`config.mk`:
```
export PLATFORM = asap7
export DESIGN_NAME = spike_encoder
export DESIGN_NICKNAME = d
export VERILOG_FILES = /design/src/rtl/spike_enc_pkg.sv /design/src/rtl/spike_encoder_lfsr16.sv /design/src/rtl/spike_encoder.sv
export SDC_FILE = /design/constraint.sdc
export NUM_CORES = 1
export LEC_CHECK = 0
export BUFFER_PORTS_ARGS = -buffer_cell BUFx2_ASAP7_75t_R
export CAP_MARGIN = 25
export CORE_MARGIN = 2
export CORE_UTILIZATION = 49
export CORNER = TC
export DETAILED_ROUTE_END_ITERATION = 10
export PLACE_DENSITY_LB_ADDON = 0.1
export SYNTH_ARGS = -nofsm -noshare
export SYNTH_HDL_FRONTEND = slang
export SYNTH_SLANG_ARGS = --single-unit
```
`constraint.sdc`:
```
# times in ps, capacitances in fF
create_clock -name clk -period 880 [get_ports clk]
set_clock_uncertainty 10 [all_clocks]
set_input_delay 44 -clock clk [delete_from_list [all_inputs] [get_ports clk]]
set_output_delay 44 -clock clk [all_outputs]
set_load 10 [all_outputs]
```
`src/rtl/spike_enc_pkg.sv`:
```
// ---------------------------------------------------------------------------
// spike_enc_pkg
// Shared definitions for the spike encoder slice:
//   enc_state_t  - encoder FSM states (IDLE, ENCODE)
//   LFSR_TAPS    - tap mask for x^16 + x^14 + x^13 + x^11 + 1
//   DEFAULT_SEED - power-on value of the stochastic-mode LFSR
// ---------------------------------------------------------------------------
package spike_enc_pkg;

  typedef enum logic {
    IDLE   = 1'b0,
    ENCODE = 1'b1
  } enc_state_t;

  // Bits 15, 13, 12 and 10 correspond to the x^16, x^14, x^13 and x^11 terms.
  localparam logic [15:0] LFSR_TAPS    = 16'hB400;
  localparam logic [15:0] DEFAULT_SEED = 16'hACE1;

endpackage

```
`src/rtl/spike_encoder_lfsr16.sv`:
```
// ---------------------------------------------------------------------------
// lfsr16
// 16-bit Fibonacci LFSR used as the random source for stochastic rate coding.
// Only instantiated when SPIKE_ENCODER_LFSR_EN is defined.
// Parameters:
//   SEED      - value loaded by load_seed (must be nonzero)
// Ports:
//   clk       - clock, all updates on the rising edge
//   enable    - advance the sequence by one step
//   load_seed - reload SEED (has priority over enable)
//   lfsr      - current register contents
// ---------------------------------------------------------------------------
module lfsr16
  import spike_enc_pkg::*;
#(
  parameter logic [15:0] SEED = DEFAULT_SEED
) (
  input  logic        clk,
  input  logic        enable,
  input  logic        load_seed,
  output logic [15:0] lfsr
);

  // Shift left, feeding the XOR of the tapped bits into bit 0.
  always_ff @(posedge clk) begin
    if (load_seed) begin
      lfsr <= SEED;
    end else if (enable) begin
      lfsr <= {lfsr[14:0], ^(lfsr & LFSR_TAPS)};
    end
  end

endmodule

```
`src/rtl/spike_encoder.sv`:
```
// ---------------------------------------------------------------------------
// spike_encoder
// Rate-codes an 8-bit stimulus intensity into a spike train over a window of
// WINDOW ticks. Deterministic mode uses an 8-bit phase accumulator whose
// carry-out fires a spike; defining SPIKE_ENCODER_LFSR_EN switches to
// stochastic mode, where a spike fires when the low LFSR byte is below the
// intensity.
// Parameters:
//   WINDOW    - ticks per accepted sample (2..255)
//   REFRACT   - cycles of spike suppression after each spike (0..15)
//   LFSR_SEED - LFSR reset value (stochastic mode only)
// Ports:
//   clk         - clock
//   rst         - synchronous active-high reset
//   s_valid     - stimulus sample valid
//   s_intensity - stimulus intensity (0 silent, 255 maximum rate)
//   s_ready     - encoder can accept a sample
//   spike_out   - registered spike train
//   busy        - high while encoding a window
//   window_done - pulse coinciding with the last spike slot of a window
//   spike_count - spikes emitted in the current or most recent window
// ---------------------------------------------------------------------------
module spike_encoder
  import spike_enc_pkg::*;
#(
  parameter int          WINDOW    = 16,
  parameter int          REFRACT   = 0,
  parameter logic [15:0] LFSR_SEED = DEFAULT_SEED
) (
  input  logic       clk,
  input  logic       rst,
  input  logic       s_valid,
  input  logic [7:0] s_intensity,
  output logic       s_ready,
  output logic       spike_out,
  output logic       busy,
  output logic       window_done,
  output logic [7:0] spike_count
);

  localparam logic [7:0] LAST_K    = 8'(WINDOW - 1);
  localparam logic [3:0] REFRACT_L = 4'(REFRACT);

  enc_state_t state_q, state_d;
  logic [7:0] k_q;
  logic [7:0] acc_q;
  logic [7:0] acc_next;
  logic [3:0] rc_q;
  logic [7:0] intensity_q;
  logic       last_tick;
  logic       accept;
  logic       fire;
  logic       tick_fire;

`ifdef SPIKE_ENCODER_LFSR_EN
  logic [15:0] lfsr_q;

  // The sequence advances once per ENCODE cycle and restarts from the seed on
  // reset, so a run after reset reproduces the same spike pattern.
  lfsr16 #(
    .SEED (LFSR_SEED)
  ) u_lfsr (
    .clk       (clk),
    .enable    (busy),
    .load_seed (rst),
    .lfsr      (lfsr_q)
  );

  // Stochastic rule: probability of a spike per tick is roughly I/256.
  always_comb begin
    acc_next = acc_q + intensity_q;
    fire     = (lfsr_q[7:0] < intensity_q) && (rc_q == 4'd0);
  end
`else
  logic [8:0] sum;

  // Deterministic rule: the accumulator carry-out is the spike, so I/256 of
  // the ticks fire, evenly spaced.
  always_comb begin
    sum      = {1'b0, acc_q} + {1'b0, intensity_q};
    acc_next = sum[7:0];
    fire     = sum[8] && (rc_q == 4'd0);
  end
`endif

  // Handshake and next-state logic. A new sample can be taken on the last
  // tick of a window, which restarts ENCODE without an idle bubble.
  always_comb begin
    last_tick = (k_q == LAST_K);
    busy      = (state_q == ENCODE);
    s_ready   = (state_q == IDLE) || ((state_q == ENCODE) && last_tick);
    accept    = s_valid && s_ready;
    tick_fire = busy && fire;
    state_d   = state_q;
    case (state_q)
      IDLE: begin
        if (accept) state_d = ENCODE;
      end
      ENCODE: begin
        if (last_tick) state_d = accept ? ENCODE : IDLE;
      end
      default: state_d = IDLE;
    endcase
  end

  // State register.
  always_ff @(posedge clk) begin
    if (rst) begin
      state_q <= IDLE;
    end else begin
      state_q <= state_d;
    end
  end

  // Datapath. spike_count follows spike_out: it restarts on the k==0 tick
  // rather than on the accepting edge, so that during a back-to-back restart
  // the final spike of the old window is still counted when window_done is
  // shown. A sample accepted from IDLE clears it immediately.
  always_ff @(posedge clk) begin
    if (rst) begin
      k_q         <= 8'd0;
      acc_q       <= 8'd0;
      rc_q        <= 4'd0;
      intensity_q <= 8'd0;
      spike_out   <= 1'b0;
      window_done <= 1'b0;
      spike_count <= 8'd0;
    end else begin
      spike_out   <= tick_fire;
      window_done <= busy && last_tick;

      if (busy) begin
        k_q   <= k_q + 8'd1;
        acc_q <= acc_next;
        if (k_q == 8'd0) begin
          spike_count <= {7'd0, tick_fire};
        end else if (tick_fire && (spike_count != 8'hFF)) begin
          spike_count <= spike_count + 8'd1;
        end
      end

      // A suppressed overflow is simply lost; the accumulator still wraps.
      if (tick_fire) begin
        rc_q <= REFRACT_L;
      end else if (busy && (rc_q != 4'd0)) begin
        rc_q <= rc_q - 4'd1;
      end

      if (accept) begin
        intensity_q <= s_intensity;
        acc_q       <= 8'd0;
        k_q         <= 8'd0;
        rc_q        <= 4'd0;
        if (state_q == IDLE) spike_count <= 8'd0;
      end
    end
  end

endmodule
```
Word-level counts from Yosys, hierarchy flattened
Cells that the tools add are included.

operators by class
  add/subtract/negate cells = 4
  eq/ne operators = 2
  mux-type cells = 8
  bitwise operators = 1
  reduce and logical (&&, ||, !) cells = 12

operators by type and width
  kind                   number
  $mux W8                5
  $add A8 B1 Y8 const B  2
  $add A8 B8 Y9          1
  $eq A8 B4 Y1 const B   1
  $logic_not A8 Y1       1
  $ne A8 B8 Y1 const B   1
  $logic_and A1 B1 Y1    6
  $logic_not A4 Y1       1
  $reduce_bool A4 Y1     1
  $sub A4 B1 Y4 const B  1
  $reduce_or A3 Y1       1
  $mux W1                2
  $pmux W1 S2            1
  $reduce_or A2 Y1       1
  $logic_or A1 B1 Y1     1
  $not A1 Y1             1

word-level totals
  register bits after elaboration = 39
  input bits = 11
  output and inout port bits = 12
  word-level logic and storage cells = 35

Longest topological paths before layout
Gate-level depths: netlist (run 1).

  depth after elaboration = 9
  mapped depth = 9
  mapped depth without buffers = 9

Worst setup path after synthesis (run 1)
No wires, ideal clock.

  path kind = reg-to-reg
  start = reg intensity_q[0]
  end = reg spike_count[3]
  data arrival time = 332.2 ps
  data required time = 863.2 ps
  setup slack = 531.0 ps
  cell stages (with the launch flop) = 10
  path buffers = 0
  clock period less this slack = 349.0 ps
  cells stage by stage = DFFHQNx1 > NOR2x1 > FAx1 > MAJx2 > OA21x2 > AO211x2 > AO21x2 > AO21x2 > OR4x1 > OA211x2

on the way
  longest elaborated chain between the ends = 9

ends and longest elaborated chain
  element                   line                  RTL
  start: declaration        spike_encoder.sv:49   logic [7:0] intensity_q;
  start signal: assignment  spike_encoder.sv:150  intensity_q <= s_intensity;
  $add A8 B8 Y9 *           spike_encoder.sv:80   sum = {1'b0, acc_q} + {1'b0, intensity_q};
  $logic_and A1 B1 Y1 *     spike_encoder.sv:82   fire = sum[8] && (rc_q == 4'd0);
  $logic_and A1 B1 Y1 *     spike_encoder.sv:93   tick_fire = busy && fire;
  $logic_and A1 B1 Y1 *     spike_encoder.sv:137  end else if (tick_fire && (spike_count != 8'hFF)) begin
  $mux W8 *                 spike_encoder.sv:137
  $mux W8 *                 spike_encoder.sv:135  if (k_q == 8'd0) begin
  $mux W8 *                 spike_encoder.sv:132  if (busy) begin
  $mux W8                   spike_encoder.sv:154  if (state_q == IDLE) spike_count <= 8'd0;
  $mux W8 *                 spike_encoder.sv:149  if (accept) begin
  end signal: assignment    spike_encoder.sv:136  spike_count <= {7'd0, tick_fire};
  end signal: assignment    spike_encoder.sv:138  spike_count <= spike_count + 8'd1;
  end: declaration          spike_encoder.sv:38   output logic [7:0] spike_count

Mark *: on every way between the ends. The rest lies on a longest branch, timed or not.
A chain may end at the register's enable or synchronous reset.

Final worst setup path (run 1)
  start = reg state_q (netlist: busy)
  end = reg spike_count[1]

on the way
  longest elaborated chain between the ends = 7

ends and longest elaborated chain
  element                   line                  RTL
  start: declaration        spike_encoder.sv:44   enc_state_t state_q, state_d;
  start signal: assignment  spike_encoder.sv:111  state_q <= state_d;
  $logic_and A1 B1 Y1       spike_encoder.sv:93
  $logic_and A1 B1 Y1       spike_encoder.sv:137
  $mux W8                   spike_encoder.sv:137
  $mux W8                   spike_encoder.sv:135
  $mux W8                   spike_encoder.sv:132
  $mux W8                   spike_encoder.sv:154
  $mux W8 *                 spike_encoder.sv:149

Marked as above.

==> summary.md, run 1 <==
| Metric | Value |
|---|---|
| Status | completed |
| Pin count of the biggest net entering global routing | 22 |
| Max Root-Sink Buffers | 2 |
| Final core occ | 57.6% |
| CTS tree | built |
| Reg-to-Reg Start | busy |
| Synth Warn # | 1 |
| Setup violators final | 0 |
| Busiest layer in global routing | M2 |
| Top cells by area, synth | DFFHQNx1 37%, AND3x1 6.0%, OAI21x1 5.3% |
| Max-Cap Viols | 0 |
| Hold slack final | 5.73 ps |
| Critical Path Source | busy |
| M3 GRT Util | under 10% |
| Post-synthesis cell area | between 30 and 40 sq um |
| CTS Buf Count | 5 |
| CP Max Fanout | 21 |
| Post-route worst setup slack | 486 ps |
| M2 GRT Util | 10.7% |
| M4 usage | under 10% |
| Mapped Cells | 237 |
| Global-route wire length before repair | between 800 and 900 um |
| Final period util | 44.8% |
| Fmax | 2530 MHz |
| Worst min path class | in2reg |
| Pre-CTS setup slack | 495 ps |
| Hold Path Depth | 2 |
| Syn nets | 249 |
| Actual slew at the worst max-slew pin | 199 ps |
| Clk Tree Root Cell | BUFx2 |
| Core area | 59.2 sq um |
| Critical path class | reg2reg |
| Routed length per instance | 1.65 um |
| Netlist cell types | 34 |
| DR pass1 iterations | 3 |
| HPWL after detailed placement | 388 um |
| Routed wire length | 519 um |
| Tot Pwr | 101 uW |
| Final ANT Viol Nets | 0 |
| Post-synthesis cell type with the largest combined area | DFFHQNx1 |
| Number of port buffers | 22 |
| Vert. Die Dim | 11.9 um |
| Sequential fraction of the synthesis area | 36.9% |
| Static leakage | 30.2 nW |
| Die W | 11.9 um |
| M2 Wirelength | 217 um |
| Initial Util | 52.0% |
| # diodes | 0 |
| Final min period | 394 ps |
| Crit end category | register |
| GR Overflow Total | 0 |
| H-tree levels | 2 |
| Routability cong. | 0.565 |
| Max-slew headroom | 37.8% |
| Post-synthesis average cell area | roughly 0.13 sq um |
| Worst-path clk slew | about 38 ps |
| # DRC | 0 |
| # IOs | 23 |
| Crit path DAT | ~430 ps |
| Critical Path Start Type | register |
| Post-CTS sizing | 0 |
| Number of hold buffers added after CTS | 1 |
| Number of synthesized register bits | 39 |
| Row cnt | 28 |
| Peak supply drop | 626 uV |
| Full die area | 142 sq um |
| HP Start | s_intensity[6] |
| Final nets | 270 |
| Multi-input logic area | 17.5 sq um |
| M3 routed WL | 237 um |
| Vias | 2080 |
| Iter 0 DRT Violations | 65 |
| Setup tns final | 0 ps |
| Final Hold Fails | 0 |
| Clock latency at the later pin of the worst-skew pair | 55 ps |
| Post-synth top area share | between 30% and 40% |
| Vias in the first global route | 1913 |
| Register-to-Register Path Depth | 7 |
| Worst EP required | 914 ps |
| Share of layout cells above drive strength 1 | 35.5% |
| WL M4 | 41 um |
| GRT Total Usage | ~4.8% |
| Setup Buffers After CTS | 0 |
| Area growth syn-to-layout | 10.8% |
| Layout fillers | 345 |
| Reg area | 11.4 sq um |
| P per Cell Area | 2950 mW/mm^2 |
| Fin. max-slew vios | 0 |
| Clock sink count | 39 |
| Vias per cell | roughly 6.6 |
| RSZ-0062 raised after global routing | false |
## layout make-up
type                       count  share of cell area [%]
tap                           56                    4.79
clock buffer                   7                    2.01
sequential                    39                    33.3
clock inverter                 1                   0.214
multi-input combinational    163                    51.3
inverter                      25                    3.25
timing repair buffer          24                    5.13
## stage by stage
step / area [sq um] / instances
after floorplan: 30.8 / 237
after global placement: 33.2 / 305
after detailed placement: 33.2 / 305
after CTS: 34.0 / 314
after global routing: 34.1 / 315
final: 34.1 / 315
## state kept, by name (all words and copies together), names as in the netlist
| signal | flops |
|---|---|
| spike_out | 1 |
| intensity_q | 8 |
| window_done | 1 |
| busy | 1 |
| acc_q | 8 |
| rc_q | 4 |
| k_q | 8 |
| spike_count | 8 |
## metal layers
layer	share of wire, %	vias to the layer above
M3	46	82
M5	4.0	0
M2	42	1115
M4	7.9	22
M6	0	0
M7	0	-
M1	-	861
## cell families (layout without fill, tap and decap cells)
kind of cell	Yosys count	count (layout)	share of synthesized area, %
AOI/OAI and AO/OA	56	56	21.9
buffers and inverters	35	57	6.21
xor gates and xnor gates	11	11	5.73
adders and majority gates	4	4	1.94
DFF	39	39	36.9
and+or+nand+nor	92	92	27.2
## worst max-delay path, stage by stage (launching register included)
cell      delay (ps)
DFFHQNx1         127
INVx2             54
AND4x1            50
NAND2x1           21
AO221x1           38
OR3x1             35
NAND2x1           13
AND3x1            26
## cells in the final DEF, fill, tap and decap left out
cell / Yosys / final
AND2x2: 10 / 10
AND3x1: 21 / 21
AND4x1: 3 / 3
AND5x1: 1 / 1
AO211x2: 1 / 1
AO21x1: 7 / 7
AO21x2: 2 / 2
AO221x1: 5 / 5
AO222x2: 1 / 1
AOI211x1: 1 / 1
AOI21x1: 4 / 4
AOI221x1: 1 / 1
BUFx10: 0 / 1
BUFx2: 5 / 29
BUFx4f: 0 / 1
DFFHQNx1: 39 / 39
FAx1: 1 / 1
INVx1: 24 / 24
INVx2: 1 / 1
INVx3: 0 / 1
MAJx2: 3 / 3
NAND2x1: 16 / 16
NAND2x2: 1 / 1
NOR2x1: 7 / 7
NOR3x1: 1 / 1
OA211x2: 11 / 11
OA21x2: 8 / 8
OA31x2: 1 / 1
OAI21x1: 14 / 14
OR2x2: 8 / 8
OR2x4: 2 / 2
OR3x1: 18 / 18
OR4x1: 3 / 3
OR5x1: 1 / 1
XNOR2x2: 9 / 9
XOR2x2: 2 / 2
## synth_stat cells
cell / instances
AND2x2: 10
DFFHQNx1: 39
AOI211x1: 1
OA31x2: 1
XNOR2x2: 9
OR4x1: 3
AO221x1: 5
OR3x1: 18
OA21x2: 8
AND4x1: 3
BUFx3: 5
AND5x1: 1
NOR3x1: 1
MAJx2: 3
XOR2x2: 2
AOI21x1: 4
FAx1: 1
BUFx2: 5
OR2x2: 8
AOI221x1: 1
OA211x2: 11
AO211x2: 1
OR2x4: 2
NAND2x2: 1
INVx2: 1
AO21x1: 7
NOR2x1: 7
AO222x2: 1
AO21x2: 2
AND3x1: 21
INVx1: 24
OR5x1: 1
NAND2x1: 16
OAI21x1: 14
## where the power goes
group / switching [mW] / total, mW / internal, mW
logic: 0.00634 / 0.0125 / 0.00610
clock network: 0.0182 / 0.0313 / 0.0131
registers: 0.00313 / 0.0570 / 0.0539
## worst paths after layout
check | endpoint | slack [ps]
worst min-delay path | intensity_q[6] | 6
worst max-delay path | spike_count[1] | 486
worst max register to register | spike_count[1] | 486
worst min register to register | spike_count[7] | 48
Power figures use the tool's default switching activity.
==> inputs of run 2 (changes only) <==
--- a/config.mk
+++ b/config.mk
@@ -5,6 +5,7 @@
 export SDC_FILE = /design/constraint.sdc
 export NUM_CORES = 1
 export LEC_CHECK = 0
+export ABC_AREA = 1
 export BUFFER_PORTS_ARGS = -buffer_cell BUFx2_ASAP7_75t_R
 export CAP_MARGIN = 25
 export CORE_MARGIN = 2
==> constraint.sdc (replaced) <==
# times in ps, capacitances in fF
create_clock -name clk -period 360 [get_ports clk]
set_clock_uncertainty 10 [all_clocks]
set_input_delay 18 -clock clk [delete_from_list [all_inputs] [get_ports clk]]
set_output_delay 18 -clock clk [all_outputs]
set_load 10 [all_outputs]
==> summary.md, run 2 <==
| Metric | Value |
|---|---|
| Slowest-stage cell, CP | DFFHQNx1 |
| Setup violators final | 0 |
| CTS tree | built |
| R2r setup slk | 40 ps |
| Critical path class | reg2reg |
| Hold slack final | about 12 ps |
| Share of layout cells above drive strength 1 | between 30% and 40% |
| Max Root-Sink Buffers | 2 |
| P per Cell Area | 6820 mW/mm^2 |
| Peak supply drop | 1850 uV |
| Crit path DAT | 353 ps |
| Fmax | 3120 MHz |
| Core area | roughly 63 sq um |
| Final nets | 307 |
| GR Overflow Total | 0 |
| Clock sink count | 39 |
| Worst min path class | in2reg |
| # DRC | 0 |
| Post-CTS sizing | 0 |
| H-tree levels | 2 |
| RSZ-0062 raised after global routing | false |
| Slowest stage delay, CP | 72 ps |
| Final Hold Fails | 0 |
| Static leakage | 32.6 nW |
| Syn nets | approximately 260 |
| Final ANT Viol Nets | 0 |
| Post-synthesis cell type with the largest combined area | DFFHQNx1 |
| Max-Cap Viols | 0 |
| Die W | 12.2 um |
| HPWL after detailed placement | 379 um |
| Global-route wire length before repair | 878 um |
| Final Non-Filler Cells | 354 |
| Most common cell after layout, fill and taps aside | BUFx2 |
| Top cells by area, synth | DFFHQNx1 35%, NAND2x1 9.9%, AOI21x1 5.0% |
| GRT Total Usage | ~4.4% |
| Fin. max-slew vios | 0 |
| Worst-path clk slew | 36 ps |
| Critical Path Start Type | register |
| # diodes | 0 |
| Initial Util | 51.7% |
| Status | completed |
| CTS Buf Count | 5 |
| Area growth syn-to-layout | 15.0% |
| Multi-input logic area | 19.2 sq um |
| Max-slew headroom | slightly below 70% |
| Mapped Cells | 250 |
| Reg area | between 10 and 15 sq um |
| Row cnt | 29 |
| Post-synthesis average cell area | 0.131 sq um |
| Synth Warn # | 1 |
| Commonest non-fill, non-tap cells in the layout | 50 x BUFx2, 39 x DFFHQNx1, 37 x NAND2x1 |
| Top-count cell post-synth | DFFHQNx1 |
| Routed wire length | 501 um |
| Post-synth top area share | 34.7% |
| Crit-path cells | NOR2x1, FAx1, AOI21x1, OAI21x1, OAI21x1, NAND3x1, NOR2x1, AO21x1, NOR2x1 |
| Worst EP required | roughly 400 ps |
| Clk Tree Root Cell | BUFx2 |
| Setup tns final | 0 ps |
| Pin count of the biggest net entering global routing | 19 |
| Iter 0 DRT Violations | 58 |
| Crit end category | register |
| Layout fillers | 371 |
| Clock latency at the later pin of the worst-skew pair | roughly 53 ps |
| Vias | roughly 2100 |
| Netlist cell types | 32 |
| Full die area | 148 sq um |
| Most frequent CP cell | NOR2x1 |
| DR pass1 iterations | 2 |
| Most instantiated cells after synthesis | 39 x DFFHQNx1, 37 x NAND2x1, 29 x INVx1 |
| CP Max Fanout | 4 |
| Number of port buffers | 22 |
| Routability cong. | 0.545 |
| Sequential fraction of the synthesis area | 34.7% |
| Routed length per instance | 1.42 um |
| # IOs | 23 |
| Vias in the first global route | around 2000 |
| Vert. Die Dim | around 12 um |
| Asr flop ratio synth | 0% |
| Final min period | roughly 320 ps |
| Vias per cell | 5.79 |
| Predominant post-synthesis flop cell | DFFHQNx1 |
| Final period util | 89.0% |
| Actual slew at the worst max-slew pin | 104 ps |
| Post-synthesis cell area | 32.8 sq um |
| Placed cell count | 325 |
| Number of synthesized register bits | 39 |
## run 2: power breakdown
group	switching (mW)	internal [mW]	leakage, nW	total (mW)
registers	0.00504	0.132	8.63	0.137
clock network	0.0408	0.0312	0.784	0.0720
logic	0.0252	0.0225	23.1	0.0476
total	0.0710	0.186	32.6	0.257
## run 2: routing by layer
metal	global-route usage (%)	part of all wire [%]	wire length [um]	vias to the layer above
M2	10.0	45	223	1083
M5	1.42	3.8	19	0
M6	0	0	0	0
M7	0	0	0	-
M1	-	-	-	906
M4	1.78	6.0	30	17
M3	8.27	46	228	44
## run 2: metrics by stage
step / cell area [sq um] / util (%) / total power [mW] / worst slack, ps
CTS: 37.7 / 59.4 / 0.258 / 37.0
finish: 37.7 / 59.4 / 0.257 / 39.6
detailed placement: 35.4 / 55.9 / 0.187 / 38.4
global route: 37.7 / 59.4 / 0.265 / 17.8
floorplan: 32.8 / - / 0.183 / 46.6
global placement: 35.4 / 55.9 / 0.187 / 42.0
## run 2: area by class of cell
type / count / share of cell area (%)
repair buffers: 45 / 8.78
well taps: 58 / 4.49
flip-flops and latches: 39 / 30.2
inverters: 31 / 3.68
clock buffers: 8 / 1.90
multi-input cells: 173 / 51.0
## run 2: kinds of logic (layout without fill, tap and decap cells)
group | count (synthesis) | count (layout) | synth area share (%)
flops | 39 | 39 | 34.7
fa+ha+maj | 1 | 1 | 0.623
simple gates | 105 | 105 | 33.3
xor+xnor | 13 | 13 | 6.36
buf+inv | 38 | 84 | 6.63
compound gates | 54 | 54 | 18.3
## run 2: repair_timing
action | 4_1_cts | 5_1_grt
setup buffers | 0 | 0
hold endpoints to repair | 11 | 0
hold buffers | 21 | 0
## run 2: final timing paths
path,from,to,depth (start not counted)
min reg2reg,spike_count[6],spike_count[6],1
min,rst,spike_count[0],5
max,intensity_q[0],spike_count[4],9
max reg2reg,intensity_q[0],spike_count[4],9
## run 2: worst max-delay path, delay by kind of cell, from the launching register on
family | cells | cell delay (ps)
adder cells (fa/ha/maj) | 1 | 36
AO/OA/AOI/OAI | 4 | 90
AND/OR/NAND/NOR | 4 | 99
flip-flops | 1 | 72
==> inputs of run 3 (changes only) <==
--- a/config.mk
+++ b/config.mk
@@ -9,7 +9,7 @@
 export BUFFER_PORTS_ARGS = -buffer_cell BUFx2_ASAP7_75t_R
 export CAP_MARGIN = 25
 export CORE_MARGIN = 2
-export CORE_UTILIZATION = 49
+export CORE_UTILIZATION = 45
 export CORNER = TC
 export DETAILED_ROUTE_END_ITERATION = 10
 export PLACE_DENSITY_LB_ADDON = 0.1
==> summary.md, run 3 (synthesis gave the netlist of run 2 again) <==
| Metric | Value |
|---|---|
| Status | completed |
| Setup tns final | 0 ps |
| Crit end category | register |
| Die W | between 10 and 15 um |
| Routed wire length | 535 um |
| Vias in the first global route | approximately 2100 |
| Worst EP required | 395 ps |
| Final nets | a little over 300 |
| Vias per cell | 5.87 |
| CTS tree | built |
| HPWL after detailed placement | 395 um |
| # IOs | 23 |
| Clk Tree Root Cell | BUFx2 |
| Final min period | 321 ps |
| Pint | 187 uW |
| Net Switching | 74.7 uW |
| Clock power frac | 29.1% |
| # DRC | 0 |
| Commonest non-fill, non-tap cells in the layout | 48 x BUFx2, 39 x DFFHQNx1, 37 x NAND2x1 |
| Fmax | 3120 MHz |
| Row cnt | 31 |
| Routability cong. | 0.539 |
| Reg power frac | 52.7% |
| Setup violators final | 0 |
| Max-slew headroom | 68.2% |
| Max Root-Sink Buffers | 2 |
| Routed length per instance | roughly 1.5 um |
| Number of port buffers | 22 |
| CTS Buf Count | 5 |
| Pin count of the biggest net entering global routing | 19 |
| DR pass1 iterations | 3 |
| Clock latency at the later pin of the worst-skew pair | 56 ps |
| Crit path DAT | 356 ps |
| Vert. Die Dim | around 13 um |
| Critical Path Start Type | register |
| Worst min path class | in2reg |
| H-tree levels | 2 |
| Fin. max-slew vios | 0 |
| Sw frac | 28.5% |
| Core area | 71.0 sq um |
| Iter 0 DRT Violations | 34 |
| Share of layout cells above drive strength 1 | 38.0% |
| CP Max Fanout | 4 |
| RSZ-0062 raised after global routing | false |
| Worst-path clk slew | 40 ps |
| Global-route wire length before repair | 887 um |
| Area growth syn-to-layout | 15.8% |
| Static leakage | 32.8 nW |
| GR Overflow Total | 0 |
| Max-Cap Viols | 0 |
| Initial Util | 46.2% |
| Full die area | 157 sq um |
| Final Hold Fails | 0 |
| # diodes | 0 |
| Tot Pwr | 262 uW |
| P per Cell Area | 6900 mW/mm^2 |
| Actual slew at the worst max-slew pin | around 100 ps |
| Most common cell after layout, fill and taps aside | BUFx2 |
| Vias | 2109 |
| Final period util | between 80% and 90% |
| Logic pwr share | 18.3% |
| Peak supply drop | 1850 uV |
| Final ANT Viol Nets | 0 |
| Clock sink count | 39 |
| GRT Total Usage | 4.37% |
| Critical path class | reg2reg |
## run 3: worst paths after layout
path | slack (ps) | to | startpoint | cells after the start
worst max-delay path | 39 | spike_count[3] | intensity_q[0] | 10
worst min-delay path | 7 | spike_count[0] | rst | 5
worst max register to register | 39 | spike_count[3] | intensity_q[0] | 10
worst min register to register | 45 | spike_count[6] | spike_count[6] | 1
## run 3: per-layer routing
metal	wire length [um]	GRT usage (%)	up-vias
M4	28	1.79	19
M6	0	0	0
M3	262	9.03	53
M2	222	8.80	1129
M7	0	0	-
M1	-	-	908
M5	21	1.59	0
## run 3: power by group through the flow
stage	logic, mW	registers, mW	clock network [mW]
2_1_floorplan	0.0407	0.143	0
3_3_place_gp	0.0440	0.144	0
3_5_place_dp	0.0441	0.144	0
4_1_cts	0.0479	0.138	0.0779
5_1_grt	0.0501	0.138	0.0815
6_report	0.0478	0.138	0.0760
## run 3: cell type report
class / instances / area, sq um
repair buffers: 46 / 3.40
well taps: 62 / 1.81
clock inverters: 1 / 0.0729
inverters: 31 / 1.39
flip-flops and latches: 39 / 11.4
multi-input cells: 173 / 19.2
clock buffers: 7 / 0.685
fillers: 404 / 33.0
## run 3: worst max-delay path, cell delays in order (launching register included)
cell and delay (ps):
DFFHQNx1 73, NOR2x1 29, FAx1 37, INVx1 23, NAND2x1 20, AOI21x1 17
NAND2x1 15, AOI21x1 21, NAND3x1 25, XOR2x2 32, NOR2x1 9
## run 3: per-stage QoR
stage / utilization [%] / setup slack (ps) / hold WS (ps) / instance area [sq um] / cells
after floorplan: - / 46.6 / 5.41 / 32.8 / 250
after global placement: 50.2 / 41.3 / 31.5 / 35.6 / 330
after detailed placement: 50.2 / 38.1 / 30.8 / 35.6 / 330
after CTS: 53.5 / 39.5 / 5.43 / 37.9 / 359
after global routing: 53.5 / 21.4 / 5.69 / 37.9 / 359
final: 53.5 / 39.2 / 7.16 / 37.9 / 359
## run 3: timing repair
| action | CTS | global route |
|---|---|---|
| resized for setup | 0 | 0 |
| setup buffers | 0 | 0 |
| hold buffers | 21 | 0 |
| endpoints found under the hold margin | 11 | 0 |
